$ cat src/rtl/debug_hart_ctrl_if.sv
// debug_hart_ctrl_if
//   APB completer bus used by debug_hart_ctrl.
//   Signals:
//     PSEL, PENABLE, PWRITE : transfer control (requester -> completer)
//     PADDR[4:0]            : byte address
//     PWDATA[7:0]           : write data
//     PRDATA[7:0]           : read data (completer -> requester)
//     PREADY                : transfer ready (completer -> requester)
//     PSLVERR               : unmapped-access error (completer -> requester)
//   Modports: master (debugger interconnect side), slave (register block side).
`timescale 1ns/1ps
interface debug_hart_ctrl_if;
  logic       PSEL;
  logic       PENABLE;
  logic       PWRITE;
  logic [4:0] PADDR;
  logic [7:0] PWDATA;
  logic [7:0] PRDATA;
  logic       PREADY;
  logic       PSLVERR;

  modport master (
    output PSEL, PENABLE, PWRITE, PADDR, PWDATA,
    input  PRDATA, PREADY, PSLVERR
  );

  modport slave (
    input  PSEL, PENABLE, PWRITE, PADDR, PWDATA,
    output PRDATA, PREADY, PSLVERR
  );
endinterface

$ cat src/rtl/debug_hart_ctrl.sv
// debug_hart_ctrl
//   APB debug control/status register block for NUM_HARTS harts: per-hart
//   halt requests, single-step masking windows, timed reset pulses and
//   sticky halt-event flags with an optional interrupt.
//
//   Optional feature macro: DEBUG_HART_IRQ_EN
//     defined   : IRQEN register at 0x07, registered IRQ = |(EVENT & IRQEN)
//     undefined : 0x07 reads 0 and ignores writes, IRQ tied low
//
//   Ports:
//     PCLK          in   clock, rising edge
//     PRESETn       in   asynchronous active-low reset
//     apb           --   APB completer (debug_hart_ctrl_if.slave)
//     DEBUG_REQUEST out  per-hart halt request (masked during a step window)
//     DEBUG_ACK     in   per-hart request acknowledge
//     RESET_REQUEST out  per-hart reset pulse
//     HALTED        in   per-hart halted status, synchronous to PCLK
//     IRQ           out  halt-event interrupt
//
//   Register map: 0x00 HALTREQ (RW, write toggles), 0x01 STEP (WO),
//   0x02 RESET (WO), 0x03 STATUS (RO), 0x04 ACK (RO), 0x05 EVENT (W1C),
//   0x06 ID (RO), 0x07 IRQEN (RW, optional). 0x08..0x1F raise PSLVERR.
`timescale 1ns/1ps
module debug_hart_ctrl #(
  parameter int NUM_HARTS    = 2,
  parameter int RESET_CYCLES = 3,
  parameter int STEP_CYCLES  = 7
) (
  input  logic                 PCLK,
  input  logic                 PRESETn,
  debug_hart_ctrl_if.slave     apb,
  output logic [NUM_HARTS-1:0] DEBUG_REQUEST,
  input  logic [NUM_HARTS-1:0] DEBUG_ACK,
  output logic [NUM_HARTS-1:0] RESET_REQUEST,
  input  logic [NUM_HARTS-1:0] HALTED,
  output logic                 IRQ
);

  localparam logic [4:0] A_HALTREQ = 5'h00;
  localparam logic [4:0] A_STEP    = 5'h01;
  localparam logic [4:0] A_RESET   = 5'h02;
  localparam logic [4:0] A_STATUS  = 5'h03;
  localparam logic [4:0] A_ACK     = 5'h04;
  localparam logic [4:0] A_EVENT   = 5'h05;
  localparam logic [4:0] A_ID      = 5'h06;
  localparam logic [4:0] A_IRQEN   = 5'h07;

  localparam logic [7:0] STEP_LOAD  = 8'(STEP_CYCLES);
  localparam logic [7:0] RESET_LOAD = 8'(RESET_CYCLES);

  logic                      prev_enable_q;
  logic [NUM_HARTS-1:0]      halt_req_q, halt_req_d;
  logic [NUM_HARTS-1:0][7:0] step_cnt_q, step_cnt_d;
  logic [NUM_HARTS-1:0][7:0] rst_cnt_q, rst_cnt_d;
  logic [NUM_HARTS-1:0]      event_q, event_d;
  logic [NUM_HARTS-1:0]      halted_q;

  logic                 access, addr_err, commit;
  logic [NUM_HARTS-1:0] wdata;
  logic                 wr_halt, wr_step, wr_reset, wr_event;
  logic [7:0]           rdata;
  logic                 unused_wdata;

  // Bits of PWDATA above NUM_HARTS have no register behind them.
  assign unused_wdata = ^apb.PWDATA;

  assign access   = apb.PSEL & apb.PENABLE;
  assign addr_err = (apb.PADDR > A_IRQEN);
  // prev_enable_q suppresses repeat commits while PENABLE is held high.
  assign commit   = access & apb.PWRITE & ~prev_enable_q & ~addr_err;
  assign wdata    = apb.PWDATA[NUM_HARTS-1:0];

  assign wr_halt  = commit & (apb.PADDR == A_HALTREQ);
  assign wr_step  = commit & (apb.PADDR == A_STEP);
  assign wr_reset = commit & (apb.PADDR == A_RESET);
  assign wr_event = commit & (apb.PADDR == A_EVENT);

`ifdef DEBUG_HART_IRQ_EN
  logic [NUM_HARTS-1:0] irqen_q;
  logic                 irq_q;
  logic                 wr_irqen;

  assign wr_irqen = commit & (apb.PADDR == A_IRQEN);

  always_ff @(posedge PCLK or negedge PRESETn) begin
    if (!PRESETn) begin
      irqen_q <= '0;
      irq_q   <= 1'b0;
    end else begin
      if (wr_irqen) irqen_q <= wdata;
      irq_q <= |(event_q & irqen_q);
    end
  end

  assign IRQ = irq_q;
`else
  assign IRQ = 1'b0;
`endif

  always_comb begin
    halt_req_d = halt_req_q;
    if (wr_halt) halt_req_d = halt_req_q ^ wdata;

    // A new rising edge of HALTED beats a simultaneous W1C on the same bit.
    event_d = event_q;
    if (wr_event) event_d = event_q & ~wdata;
    event_d = event_d | (HALTED & ~halted_q);

    // Down-counters saturate at zero; a command reloads rather than adds.
    for (int i = 0; i < NUM_HARTS; i++) begin
      step_cnt_d[i] = (step_cnt_q[i] != 8'd0) ? step_cnt_q[i] - 8'd1 : 8'd0;
      rst_cnt_d[i]  = (rst_cnt_q[i]  != 8'd0) ? rst_cnt_q[i]  - 8'd1 : 8'd0;
      if (wr_step  && wdata[i]) step_cnt_d[i] = STEP_LOAD;
      if (wr_reset && wdata[i]) rst_cnt_d[i]  = RESET_LOAD;
    end
  end

  always_ff @(posedge PCLK or negedge PRESETn) begin
    if (!PRESETn) begin
      prev_enable_q <= 1'b0;
      halt_req_q    <= '1;
      step_cnt_q    <= '0;
      rst_cnt_q     <= '0;
      event_q       <= '0;
      halted_q      <= '0;
    end else begin
      prev_enable_q <= apb.PENABLE;
      halt_req_q    <= halt_req_d;
      step_cnt_q    <= step_cnt_d;
      rst_cnt_q     <= rst_cnt_d;
      event_q       <= event_d;
      halted_q      <= HALTED;
    end
  end

  always_comb begin
    for (int i = 0; i < NUM_HARTS; i++) begin
      DEBUG_REQUEST[i] = halt_req_q[i] & (step_cnt_q[i] == 8'd0);
      RESET_REQUEST[i] = (rst_cnt_q[i] != 8'd0);
    end
  end

  // Read mux: unmapped and write-only addresses return zero.
  always_comb begin
    rdata = '0;
    case (apb.PADDR)
      A_HALTREQ: rdata[NUM_HARTS-1:0] = halt_req_q;
      A_STATUS:  rdata[NUM_HARTS-1:0] = HALTED;
      A_ACK:     rdata[NUM_HARTS-1:0] = DEBUG_ACK;
      A_EVENT:   rdata[NUM_HARTS-1:0] = event_q;
      A_ID:      rdata = {3'(NUM_HARTS - 1), 5'h02};
`ifdef DEBUG_HART_IRQ_EN
      A_IRQEN:   rdata[NUM_HARTS-1:0] = irqen_q;
`endif
      default:   rdata = '0;
    endcase
  end

  assign apb.PRDATA  = rdata;
  assign apb.PREADY  = 1'b1;
  assign apb.PSLVERR = access & addr_err;

endmodule

$ cat src/flat_wrapper.sv
// flat-port wrapper written by rule: the top's interface ports become plain ports
module debug_hart_ctrl_flat 
#(
  parameter int NUM_HARTS    = 2,
  parameter int RESET_CYCLES = 3,
  parameter int STEP_CYCLES  = 7
)
  (PCLK, PRESETn, DEBUG_REQUEST, DEBUG_ACK, RESET_REQUEST, HALTED, IRQ, apb_PSEL, apb_PENABLE, apb_PWRITE, apb_PADDR, apb_PWDATA, apb_PRDATA, apb_PREADY, apb_PSLVERR);
  debug_hart_ctrl_if apb_i ();
  input  logic PCLK;
  input  logic PRESETn;
  output logic [NUM_HARTS-1:0] DEBUG_REQUEST;
  input  logic [NUM_HARTS-1:0] DEBUG_ACK;
  output logic [NUM_HARTS-1:0] RESET_REQUEST;
  input  logic [NUM_HARTS-1:0] HALTED;
  output logic IRQ;
  input wire logic [$bits(apb_i.PSEL)-1:0] apb_PSEL;
  input wire logic [$bits(apb_i.PENABLE)-1:0] apb_PENABLE;
  input wire logic [$bits(apb_i.PWRITE)-1:0] apb_PWRITE;
  input wire logic [$bits(apb_i.PADDR)-1:0] apb_PADDR;
  input wire logic [$bits(apb_i.PWDATA)-1:0] apb_PWDATA;
  output wire logic [$bits(apb_i.PRDATA)-1:0] apb_PRDATA;
  output wire logic [$bits(apb_i.PREADY)-1:0] apb_PREADY;
  output wire logic [$bits(apb_i.PSLVERR)-1:0] apb_PSLVERR;
  assign apb_i.PSEL = apb_PSEL;
  assign apb_i.PENABLE = apb_PENABLE;
  assign apb_i.PWRITE = apb_PWRITE;
  assign apb_i.PADDR = apb_PADDR;
  assign apb_i.PWDATA = apb_PWDATA;
  assign apb_PRDATA = apb_i.PRDATA;
  assign apb_PREADY = apb_i.PREADY;
  assign apb_PSLVERR = apb_i.PSLVERR;
  debug_hart_ctrl #(.NUM_HARTS(NUM_HARTS), .RESET_CYCLES(RESET_CYCLES), .STEP_CYCLES(STEP_CYCLES)) u_core (.PCLK(PCLK), .PRESETn(PRESETn), .apb(apb_i), .DEBUG_REQUEST(DEBUG_REQUEST), .DEBUG_ACK(DEBUG_ACK), .RESET_REQUEST(RESET_REQUEST), .HALTED(HALTED), .IRQ(IRQ));
endmodule
$ cat config.mk
export PLATFORM = ihp-sg13g2
export DESIGN_NAME = debug_hart_ctrl_flat
export DESIGN_NICKNAME = d
export VERILOG_FILES = /design/src/rtl/debug_hart_ctrl_if.sv /design/src/rtl/debug_hart_ctrl.sv /design/src/flat_wrapper.sv
export SDC_FILE = /design/constraint.sdc
export NUM_CORES = 1
export LEC_CHECK = 0
export BUFFER_PORTS_ARGS = -buffer_cell sg13g2_buf_2
export CAP_MARGIN = 20
export CORE_MARGIN = 20
export CORE_UTILIZATION = 60
export DETAILED_ROUTE_END_ITERATION = 12
export PLACE_DENSITY = 0.92
export RECOVER_POWER = 50
export SLEW_MARGIN = 20
export SYNTH_ARGS = -nofsm -noshare
export SYNTH_HDL_FRONTEND = slang
export SYNTH_SLANG_ARGS = --single-unit
$ cat constraint.sdc
create_clock -name PCLK -period 1.8 [get_ports PCLK]
set_input_delay 0.36 -clock PCLK [delete_from_list [all_inputs] [get_ports PCLK]]
set_output_delay 0.36 -clock PCLK [all_outputs]
set_load 0.02 [all_outputs]
After elaboration in Yosys (flattened, before gate mapping)

Index checks and enable logic that the tools add are counted.

Bits in read-only memories: 0
Memories: 0
Word-level logic and storage cells: 60
Latch bits: 0
Bits in writable memories: 0
Bits of input ports: 22
Register bits: 39
Output and inout port bits: 15

Bitwise operators: 19
Mux-type cells: 11
$add $sub $neg: 4
Magnitude comparators: 1
Multiply operators: 0
Divide/modulo/power cells: 0
Reductions and logical operators: 11
Shift operators: 0
Equality and inequality tests: 6

Operators with widths:

| cell                                                                  | count |
|---|---|
| 8-bit two-way mux                                                     | 8 |
| 8-bit nonzero test                                                    | 4 |
| 8-bit by 1-bit subtractor with 8-bit output (second input constant)   | 4 |
| 8-bit zero test                                                       | 2 |
| 5-bit by 3-bit == test with 1-bit output (second input constant)      | 3 |
| 1-bit bitwise AND                                                     | 11 |
| 5-bit by 2-bit == test with 1-bit output (second input constant)      | 2 |
| 2-bit case mux with 5 select lines                                    | 1 |
| 5-bit by 1-bit == test with 1-bit output (second input constant)      | 1 |
| 5-bit by 3-bit > comparator with 1-bit output (second input constant) | 1 |
| 5-bit zero test                                                       | 1 |
| 2-bit bitwise AND                                                     | 2 |
| 1-bit logical AND                                                     | 4 |
| 4-bit two-way mux                                                     | 1 |
| 2-bit inverter                                                        | 2 |
| 2-bit two-way mux                                                     | 1 |
| 1-bit inverter                                                        | 2 |
| 2-bit OR                                                              | 1 |
| 2-bit bitwise XOR                                                     | 1 |

Depth between registers and ports, before layout

Gate-level depths: netlist of the first run.

Depth in word-level cells: 7
Depth in mapped cells: 5
Gate-level depth less buffers: 4

Least setup slack after synthesis of the first run

Ideal clock, no wire load.

Path kind: reg2out
Start point: register u_core.rst_cnt_q[0] (netlist name)
End point: output RESET_REQUEST[0]
Buffers on the path: 0
Cell stages (with the launch flop): 5
Arrival: 0.821 ns
Required time: 1.440 ns
Setup slack: 0.619 ns
Path through: dfrbpq_1 > or4_2 > or3_1 > nor2b_2 > inv_1

Cells in the longest elaborated chain, start to end: 1

Ends and longest elaborated chain:

| element                | line                   | source |
|---|---|---|
| start, declared        | debug_hart_ctrl.sv:54  | `logic [NUM_HARTS-1:0][7:0] rst_cnt_q, rst_cnt_d;` |
| start signal, assigned | debug_hart_ctrl.sv:130 | `rst_cnt_q <= rst_cnt_d;` |
| 8-bit nonzero test     | debug_hart_ctrl.sv:139 | `RESET_REQUEST[i] = (rst_cnt_q[i] != 8'd0);` |
| end, declared          | flat_wrapper.sv:14     | `output logic [NUM_HARTS-1:0] RESET_REQUEST;` |

No other way between the ends.

Worst setup path in the final report of the first run

Start point: register u_core.step_cnt_q[0] (netlist name)
End point: output DEBUG_REQUEST[0]

Cells in the longest elaborated chain, start to end: 2

Ends and longest elaborated chain:

| element                | line                   | source |
|---|---|---|
| start, declared        | debug_hart_ctrl.sv:53  | `logic [NUM_HARTS-1:0][7:0] step_cnt_q, step_cnt_d;` |
| start signal, assigned | debug_hart_ctrl.sv:129 | `step_cnt_q <= step_cnt_d;` |
| 8-bit zero test        | debug_hart_ctrl.sv:138 | `DEBUG_REQUEST[i] = halt_req_q[i] & (step_cnt_q[i] == 8'd0);` |
| 1-bit bitwise AND      | debug_hart_ctrl.sv:138 |  |
| end, declared          | flat_wrapper.sv:12     | `output logic [NUM_HARTS-1:0] DEBUG_REQUEST;` |

No other way between the ends.

==> flow_metrics.tcl, run 1 <==
set metrics [dict create \
    run_status "complete, no violations" \
    synthToLayoutAreaGrowth_pct 10.7 \
    critPathLaunchType "flip-flop" \
    core_area_mm2 0.00548 \
    seq_power_share 0.664 \
    power_per_cell_area_mw_per_mm2 699 \
    drc 0 \
    number_of_tap_instances 0 \
    cp.arrival_ns 1.23 \
    synth_seq_area_share 0.543 \
    yosys.area.top_type "sg13g2_dfrbpq_1" \
    power_report.internal_total_w 0.00210 \
    cts_resized 0 \
    num_io_pins 37 \
    synth_flop_cell "sg13g2_dfrbpq_1" \
    postRouteWirelength_um 5750 \
    crit_path_max_incr_delay_ns 0.23 \
    detailroute.via_count 1476 \
    setup_violating_endpoint_count_in_the_final_report 0 \
    clock.fmax_mhz 630 \
    numClockSinks 39 \
    power.clock.fraction 0.135 \
    p_sw_frac 0.229 \
    finalMaxSlewViolations 0 \
    post_drt_via_cell_ratio 6.05 \
    slew-limit-headroom 0.833 \
    grt_start_max_net_pins 9 \
    finalInstanceArea_mm2 0.00390 \
    detail_route.iter0.violations 70 \
    die-area_mm2 0.0136 \
    synthesized_netlist_cell_count 204 \
    cts_hold_buffers 0 \
    totalNegativeSetupSlack_ns 0 \
    netlist_area_mm2 0.00352 \
    worst_hold_path_type "flip-flop to flip-flop" \
    vias_in_the_first_global_route 1575 \
    synth.area.top_cells "sg13g2_dfrbpq_1 54%, sg13g2_o21ai_1 6.2%, sg13g2_and2_1 3.3%" \
    drt_first_pass_iters 4 \
    drtAntennaViolNets 0 \
    crit_path_end_kind "output pin" \
    fanout_violations 0 \
    crit_path_top_delay_cell "sg13g2_dfrbpq_1" \
    p_sw_w 0.000623 \
    clock_skew_ns 0.00348 \
    rsz0062_at_grt "false" \
    min-delay-start "u_core.halted_q[0]$_DFF_PN0_" \
    synth.distinct_cells 29 \
    postCtsSetupRepairBufs 0 \
    timing.final.crit_share 0.881 \
    floorplan.rows 19 \
    final_nets 267 \
    routabilityCongestion 0.550 \
    dpl-instance-area_mm2 0.00378 \
    grt_overflow_total 0 \
    detail_route.wl_per_cell_um 23.6 \
    comb_power_share 0.201 \
    port_buffers 23 \
    dp_hpwl_um 4530 \
    initial_antenna_violation_count 0 \
    grt.total_usage 0.0623 \
    register_clock_pin_slew_on_the_reported_worst_setup_and_hold_paths_ns 0.04 \
    grt_pass1_wl_um 9370 \
    layout-drive-gt1-share 0.152 \
    period_needed_ns 1.59 \
    yosys_register_bits 39 \
    warning_count_from_the_yosys_run 1 \
    chipWidth_um 117 \
    synthesis.area_per_instance_um2 17.3 \
    launching_instance_or_port_of_the_critical_path "u_core.step_cnt_q[0]$_DFF_PN0_" \
    regToRegStartpoint "u_core.prev_enable_q$_DFF_PN0_" \
    vdd_ir_drop_max_uv 4810 \
    timing.final.hold_violations 0 \
    yosysTopAreaCellShare 0.543 \
    utilization 0.711 \
    design_power_total_w 0.00272 \
    crit_fanout 6 \
    timing.max_cap.violations 0 \
    hold_slack_ns 0.260 \
    path_cells "nor4_2, nand2_1, nor2b_2, and2_1, buf_2" \
    floorplan.initialDensity 0.643 \
    worstSkewPairLatency_ns 0.22 \
    cts_made_buffers 9 \
    cp_data_required_time_ns 1.44 \
    die_h_um 117 \
    critPathKind "flip-flop to output pin" \
    cts.root.buffer_cell "sg13g2_buf_4" \
    cts_tree "done" \
    leakagePower_nw 118 \
    cts-htree-levels 3 \
    timing.reg2reg.worst_path_depth 4 \
    worst_pin_slew_ns 0.420 \
    fillerInstances 262 \
    n_antenna_cell 0 \
    whs_path_depth 1 \
    clockBufferDepth 2 \
]
## cell usage after synthesis, drive strengths merged (3+ instances only)
cell,number
nor2,16
nor4,6
xor2,5
dfrbpq,39
nor2b,12
nand2,12
xnor2,8
mux2,3
nand4,4
and2,13
a21oi,7
buf,8
or4,3
nor3,13
nand3,4
o21ai,24
inv,14
## cells by family after synthesis
logic type	Yosys count	synth area share
XOR/XNOR	13	0.0536
other	2	0.00412
AND/OR/NAND/NOR	90	0.251
buffers and inverters	22	0.0386
multiplexers	3	0.0155
flip-flops	39	0.543
AO/OA/AOI/OAI	35	0.0943
## sequential cells by signal (all words and copies together) (netlist names)
signal and cells:
u_core.step_cnt_q 16, u_core.rst_cnt_q 16, u_core.prev_enable_q 1, u_core.halted_q 2, u_core.halt_req_q 2, u_core.event_q 2
## area by class of cell
class	instances	area [um2]	area share
clock buffer	9	131	0.0335
clock inverter	1	5.44	0.00140
inverter	14	76.2	0.0196
multi-input combinational	141	1450	0.372
sequential	39	1910	0.490
tie	7	50.8	0.0130
timing repair buffer	33	274	0.0703
## worst paths after layout
check | to | slack, ns
min reg2reg | u_core.event_q[0]$_DFF_PN0_ | 0.26
min in group asynchronous | u_core.rst_cnt_q[4]$_DFF_PN0_ | 0.32
max | DEBUG_REQUEST[0] | 0.21
min | u_core.event_q[0]$_DFF_PN0_ | 0.26
max reg2reg | u_core.step_cnt_q[5]$_DFF_PN0_ | 0.67
max in group asynchronous | u_core.step_cnt_q[2]$_DFF_PN0_ | 0.96
## worst max-delay path: cells and delay by family, from the launching register on
family / cells / cell delay, ns
AND/OR/NAND/NOR: 4 / 0.69
flip-flops: 1 / 0.23
buffers and inverters: 1 / 0.09
## metrics by stage
| stage | std cells | worst slack, ns |
|---|---|---|
| 2_1_floorplan | 209 | 0.619 |
| 3_3_place_gp | 234 | 0.447 |
| 3_5_place_dp | 234 | 0.434 |
| 4_1_cts | 244 | 0.212 |
| 5_1_grt | 244 | 0.0760 |
| 6_report | 244 | 0.214 |
## routing by layer
metal	track usage	wire length [um]	up-vias
Metal1	-	-	793
Metal2	0.163	3160	660
Metal3	0.0947	2500	23
Metal4	0	90	0
Metal5	0	0	-
## cells in the final DEF, fill, tap and decap left out, types with 3 or more instances in the layout
master and count:
sg13g2_buf_4 9, sg13g2_buf_1 14, sg13g2_xor2_1 5, sg13g2_tielo 6, sg13g2_nor3_1 13, sg13g2_dfrbpq_1 39
sg13g2_xnor2_1 8, sg13g2_a21oi_1 7, sg13g2_buf_2 19, sg13g2_nand2_1 12, sg13g2_nand3_1 4, sg13g2_nand4_1 4
sg13g2_inv_1 15, sg13g2_o21ai_1 24, sg13g2_nor2b_1 8, sg13g2_mux2_1 3, sg13g2_and2_1 13, sg13g2_nor2_1 16
sg13g2_nor2b_2 4, sg13g2_nor4_2 4
## power by group through the flow
stage                     sequential, W  clock [W]  combinational, W
after CTS                       0.00181   0.000378          0.000552
after detailed placement        0.00182          0          0.000544
final                           0.00181   0.000367          0.000549
after global routing            0.00183   0.000408          0.000617
after floorplan                 0.00177          0          0.000433
after global placement          0.00179          0          0.000507
Power figures use the tool's default switching activity.
==> inputs of run 2 (changes only) <==
==> constraint.sdc (replaced) <==
create_clock -name PCLK -period 1.8 [get_ports PCLK]
set_input_delay 0.27 -clock PCLK [delete_from_list [all_inputs] [get_ports PCLK]]
set_output_delay 0.27 -clock PCLK [all_outputs]
set_load 0.02 [all_outputs]
==> run 2 against run 1 <==
Sequential power about the same. Total power shrank 0.95%. Sequential share of layout area grew 0.25 points. Cell count decreased by 1.6%. Worst hold slack worse by 0.095 ns. Maximum frequency increased by 8.3%. Worst setup slack better by 0.12 ns. Critical endpoint is now DEBUG_REQUEST[1].
==> flow_metrics.tcl, run 2 (synthesis results as in run 1) <==
set metrics [dict create \
    detailroute.via_count 1428 \
    port_buffers 23 \
    setup.reg_to_reg.worst_slack_ns 0.78 \
    critPathLaunchType "flip-flop" \
    leakagePower_nw 122 \
    most-common-layout-cells "39 x sg13g2_dfrbpq_1, 24 x sg13g2_o21ai_1, 18 x sg13g2_buf_2" \
    drc 0 \
    postRouteWirelength_um 5270 \
    cp_data_required_time_ns 1.53 \
    finalMaxSlewViolations 0 \
    initial_antenna_violation_count 0 \
    final_nets 263 \
    vias_in_the_first_global_route 1523 \
    period_needed_ns 1.46 \
    clock_skew_ns 0.00529 \
    routedLengthmetal2_um 2730 \
    crit_fanout 6 \
    layout-drive-gt1-share 0.154 \
    cp.arrival_ns 1.19 \
    routabilityCongestion 0.546 \
    worst_hold_path_type "input pin to flip-flop" \
    drt_first_pass_iters 4 \
    finalInstanceArea_mm2 0.00388 \
    vdd_ir_drop_max_uv 4330 \
    postCtsSetupRepairBufs 0 \
    dp_hpwl_um 4140 \
    crit_path_end_kind "output pin" \
    worst_pin_slew_ns 0.281 \
    worstHoldEndpoint "u_core.halted_q[0]$_DFF_PN0_" \
    layout_top_registers "u_core.rst_cnt_q: 16 flops, u_core.step_cnt_q: 16 flops" \
    post_drt_via_cell_ratio 5.95 \
    timing.final.hold_violations 0 \
    post_place_setup_slack_ns 0.573 \
    hold_slack_ns 0.165 \
    crit_buf_inv 1 \
    worst_path_dominant_cell_family "simple AND/OR/NAND/NOR gates" \
    dpl-instance-area_mm2 0.00375 \
    crit_path_max_incr_delay_ns 0.23 \
    wl_metal4_um 49 \
    timing.reg2reg.worst_path_depth 4 \
    register_clock_pin_slew_on_the_reported_worst_setup_and_hold_paths_ns 0.04 \
    n_antenna_cell 0 \
    cts.root.buffer_cell "sg13g2_buf_4" \
    chipWidth_um 117 \
    r2r-end "u_core.rst_cnt_q[12]$_DFF_PN0_" \
    layout.cells.most_common "sg13g2_dfrbpq_1" \
    rsz0062_at_grt "false" \
    layout_setup_ws_ns 0.336 \
    die_h_um 117 \
    clock.fmax_mhz 683 \
    power_per_cell_area_mw_per_mm2 696 \
    fanout_violations 0 \
    grt_overflow_total 0 \
    path_cells "nor4_2, nand2_1, nor2b_2, and2_1, buf_2" \
    number_of_tap_instances 0 \
    floorplan.rows 19 \
    cts_made_buffers 9 \
    grt_pass1_wl_um 8750 \
    numClockSinks 39 \
    die-area_mm2 0.0136 \
    cts-htree-levels 3 \
    floorplan.initialDensity 0.643 \
    detail_route.iter0.violations 57 \
    min-delay-start "HALTED[0]" \
    grt_start_max_net_pins 9 \
    worstSkewPairLatency_ns 0.22 \
    detail_route.wl_per_cell_um 22.0 \
    critPathKind "flip-flop to output pin" \
    run_status "complete, no violations" \
    cts_hold_buffers 0 \
    drtAntennaViolNets 0 \
    clockBufferDepth 2 \
    whs_path_depth 1 \
    setup_violating_endpoint_count_in_the_final_report 0 \
    synthToLayoutAreaGrowth_pct 10.1 \
    cts_resized 0 \
    grt.total_usage 0.0580 \
    regToRegStartpoint "u_core.rst_cnt_q[8]$_DFF_PN0_" \
    wl_metal3_um 2490 \
    utilization 0.707 \
    timing.max_cap.violations 0 \
    core_area_mm2 0.00548 \
    slew-limit-headroom 0.888 \
    timing.final.crit_share 0.814 \
    crit_path_top_delay_cell "sg13g2_nor4_2" \
    totalNegativeSetupSlack_ns 0 \
    num_io_pins 37 \
    cts_tree "done" \
]
-- run 2: cell count changes in the layout (fill, tap and decap cells not counted), sizes merged --
cell / change
buf: -4
-- run 2: metal layers --
metal | global-route usage | share of wire
Metal5 | 0 | 0
Metal3 | 0.0988 | 0.47
Metal4 | 0 | 0.0093
Metal2 | 0.138 | 0.52
-- run 2: worst max path at each step --
stage	slack (ns)	cells after the start	startpoint	to
after floorplan	0.71	4	u_core.rst_cnt_q[0]$_DFF_PN0_	RESET_REQUEST[0]
after global placement	0.58	5	u_core.step_cnt_q[8]$_DFF_PN0_	DEBUG_REQUEST[1]
after detailed placement	0.57	5	u_core.step_cnt_q[8]$_DFF_PN0_	DEBUG_REQUEST[1]
after CTS	0.33	5	u_core.step_cnt_q[0]$_DFF_PN0_	DEBUG_REQUEST[0]
after global routing	0.19	5	u_core.step_cnt_q[0]$_DFF_PN0_	DEBUG_REQUEST[0]
final	0.34	5	u_core.step_cnt_q[8]$_DFF_PN0_	DEBUG_REQUEST[1]
-- run 2: area by class of cell --
class / instances / area, um2
fillers: 253 / 1600
clock buffers: 9 / 131
repair buffers: 29 / 243
flip-flops and latches: 39 / 1910
multi-input cells: 141 / 1460
clock inverters: 1 / 5.44
inverters: 14 / 76.2
tie cells: 7 / 50.8
-- run 2: per-stage QoR --
step           std cells  power (W)
6_report             240    0.00270
3_5_place_dp         230    0.00234
2_1_floorplan        209    0.00220
3_3_place_gp         230    0.00230
5_1_grt              240    0.00283
4_1_cts              240    0.00271
-- run 2: worst reg2reg max path, delay by kind of cell, from the launching register on --
| family | cells | stage delay, ns |
|---|---|---|
| AOI/OAI and AO/OA | 1 | 0.07 |
| DFF | 1 | 0.22 |
| and+or+nand+nor | 3 | 0.58 |
-- run 2: report_power, final --
part / internal [W] / switching [W]
Clock: 0.000185 / 0.000186
Sequential: 0.00162 / 0.000172
Combinational: 0.000291 / 0.000241
==> inputs of run 3 (changes only) <==
--- a/config.mk
+++ b/config.mk
@@ -8,9 +8,9 @@
 export BUFFER_PORTS_ARGS = -buffer_cell sg13g2_buf_2
 export CAP_MARGIN = 20
 export CORE_MARGIN = 20
-export CORE_UTILIZATION = 60
+export CORE_UTILIZATION = 50
 export DETAILED_ROUTE_END_ITERATION = 12
-export PLACE_DENSITY = 0.92
+export PLACE_DENSITY = 0.82
 export RECOVER_POWER = 50
 export SLEW_MARGIN = 20
 export SYNTH_ARGS = -nofsm -noshare
==> constraint.sdc (replaced) <==
create_clock -name PCLK -period 1.25 [get_ports PCLK]
set_input_delay 0.1875 -clock PCLK [delete_from_list [all_inputs] [get_ports PCLK]]
set_output_delay 0.1875 -clock PCLK [all_outputs]
set_load 0.02 [all_outputs]
==> run 3 against run 2 <==
Largest power group unchanged. Routed wire length rose by 19%. Critical path depth did not move. First-iteration DRC count rose by 60%. Flip-flop and latch count did not move.
==> flow_metrics.tcl, run 3 (synthesis results as in run 1) <==
set metrics [dict create \
    layout-drive-gt1-share 0.171 \
    floorplan.rows 21 \
    vdd_ir_drop_max_uv 7040 \
    grt_pass1_wl_um 9660 \
    critPathKind "flip-flop to output pin" \
    fillerInstances 339 \
    crit_path_max_incr_delay_ns 0.27 \
    post_drt_via_cell_ratio 6.12 \
    critPathLaunchType "flip-flop" \
    cts_hold_buffers 0 \
    setup_violating_endpoint_count_in_the_final_report 0 \
    grt_overflow_total 0 \
    timing.final.crit_share 0.988 \
    power_per_cell_area_mw_per_mm2 990 \
    chipWidth_um 124 \
    drt_first_pass_iters 4 \
    die-area_mm2 0.0154 \
    path_cells "or4_2, or3_1, nor2b_2, inv_1, buf_2" \
    port_buffers 23 \
    post_place_setup_slack_ns 0.149 \
    floorplan.initialDensity 0.531 \
    number_of_tap_instances 0 \
    layout.cells.most_common "sg13g2_dfrbpq_1" \
    clockBufferDepth 2 \
    cts-htree-levels 3 \
    slew-limit-headroom 0.874 \
    final_nets 281 \
    synthToLayoutAreaGrowth_pct 14.3 \
    timing.max_cap.violations 0 \
    finalMaxSlewViolations 0 \
    core_area_mm2 0.00663 \
    post-place-cells 238 \
    leakagePower_nw 185 \
    cp_data_required_time_ns 1.06 \
    grt_start_max_net_pins 9 \
    run_status "complete, no violations" \
    most-common-layout-cells "35 x sg13g2_dfrbpq_1, 28 x sg13g2_buf_1, 24 x sg13g2_o21ai_1" \
    layout_top_registers "u_core.rst_cnt_q: 16 flops, u_core.step_cnt_q: 16 flops" \
    detail_route.wl_per_cell_um 24.2 \
    vias_in_the_first_global_route 1629 \
    grt.total_usage 0.0558 \
    crit_path_end_kind "output pin" \
    routabilityCongestion 0.546 \
    final_cell_count_no_fill 258 \
    period_needed_ns 1.24 \
    routedLengthmetal2_um 3450 \
    wl_metal3_um 2590 \
    numClockSinks 39 \
    register_clock_pin_slew_on_the_reported_worst_setup_and_hold_paths_ns 0.04 \
    die_h_um 124 \
    n_antenna_cell 0 \
    fanout_violations 0 \
    num_io_pins 37 \
    clock_skew_ns 0.00597 \
    dp_hpwl_um 4650 \
    postRouteWirelength_um 6250 \
    crit_path_top_delay_cell "sg13g2_or4_2" \
    timing.final.hold_violations 0 \
    cts_tree "done" \
    cts_made_buffers 9 \
    drc 0 \
    worst_hold_path_type "input pin to flip-flop" \
    crit_fanout 4 \
    cp.arrival_ns 1.05 \
    wl_metal4_um 220 \
    layout_setup_ws_ns 0.0147 \
    detail_route.iter0.violations 91 \
    worstSkewPairLatency_ns 0.22 \
    worst_pin_slew_ns 0.317 \
    cts.root.buffer_cell "sg13g2_buf_4" \
    rsz0062_at_grt "true" \
    totalNegativeSetupSlack_ns 0 \
    clock.fmax_mhz 810 \
    initial_antenna_violation_count 0 \
    hold_slack_ns 0.0779 \
    detailroute.via_count 1580 \
    drtAntennaViolNets 0 \
]
-- run 3: per-layer routing --
layer / GRT usage / share of wire / vias to the layer above
Metal1: - / - / 824
Metal4: 0 / 0.035 / 0
Metal2: 0.149 / 0.55 / 712
Metal5: 0 / 0 / -
Metal3: 0.0829 / 0.41 / 44
-- run 3: area by class of cell --
class / count / area, um2 / area share
sequential: 39 / 1920 / 0.477
timing repair buffer: 47 / 376 / 0.0933
clock buffer: 9 / 131 / 0.0325
inverter: 14 / 76.2 / 0.0189
multi-input combinational: 141 / 1470 / 0.365
tie: 7 / 50.8 / 0.0126
clock inverter: 1 / 5.44 / 0.00135
-- run 3: worst max-delay path: cells and delay by family (launching register included) --
family	cells	cell delay [ns]
buf+inv	2	0.12
flops	1	0.19
simple gates	3	0.51
-- run 3: where the power goes --
| group | internal (W) | switching [W] |
|---|---|---|
| combinational | 0.000449 | 0.000397 |
| clock | 0.000266 | 0.000268 |
| sequential | 0.00235 | 0.000257 |
-- run 3: worst paths after layout --
check                                              startpoint  depth (start not counted)  slack (ns)                              to
worst max-delay path            u_core.rst_cnt_q[2]$_DFF_PN0_                          5        0.01                RESET_REQUEST[0]
min in group asynchronous                             PRESETn                          1        0.28   u_core.rst_cnt_q[2]$_DFF_PN0_
worst min-delay path                                HALTED[0]                          1        0.08    u_core.halted_q[0]$_DFF_PN0_
max in group asynchronous                             PRESETn                          3        0.53  u_core.step_cnt_q[4]$_DFF_PN0_
worst min register to register   u_core.halted_q[0]$_DFF_PN0_                          1        0.27     u_core.event_q[0]$_DFF_PN0_
worst max register to register  u_core.rst_cnt_q[2]$_DFF_PN0_                          6        0.12   u_core.rst_cnt_q[6]$_DFF_PN0_
-- run 3: repair_timing --
action,CTS,global route
setup buffers,3,7
gates resized for setup,1,5
setup endpoints to repair,2,4
pin swaps,3,5
-- run 3: through the flow --
step / instance area (um2) / total power (W) / util
3_3_place_gp: 3810 / 0.00334 / 0.575
4_1_cts: 3970 / 0.00395 / 0.599
3_5_place_dp: 3810 / 0.00340 / 0.575
2_1_floorplan: 3560 / 0.00318 / -
6_report: 4020 / 0.00398 / 0.607
5_1_grt: 4020 / 0.00418 / 0.607
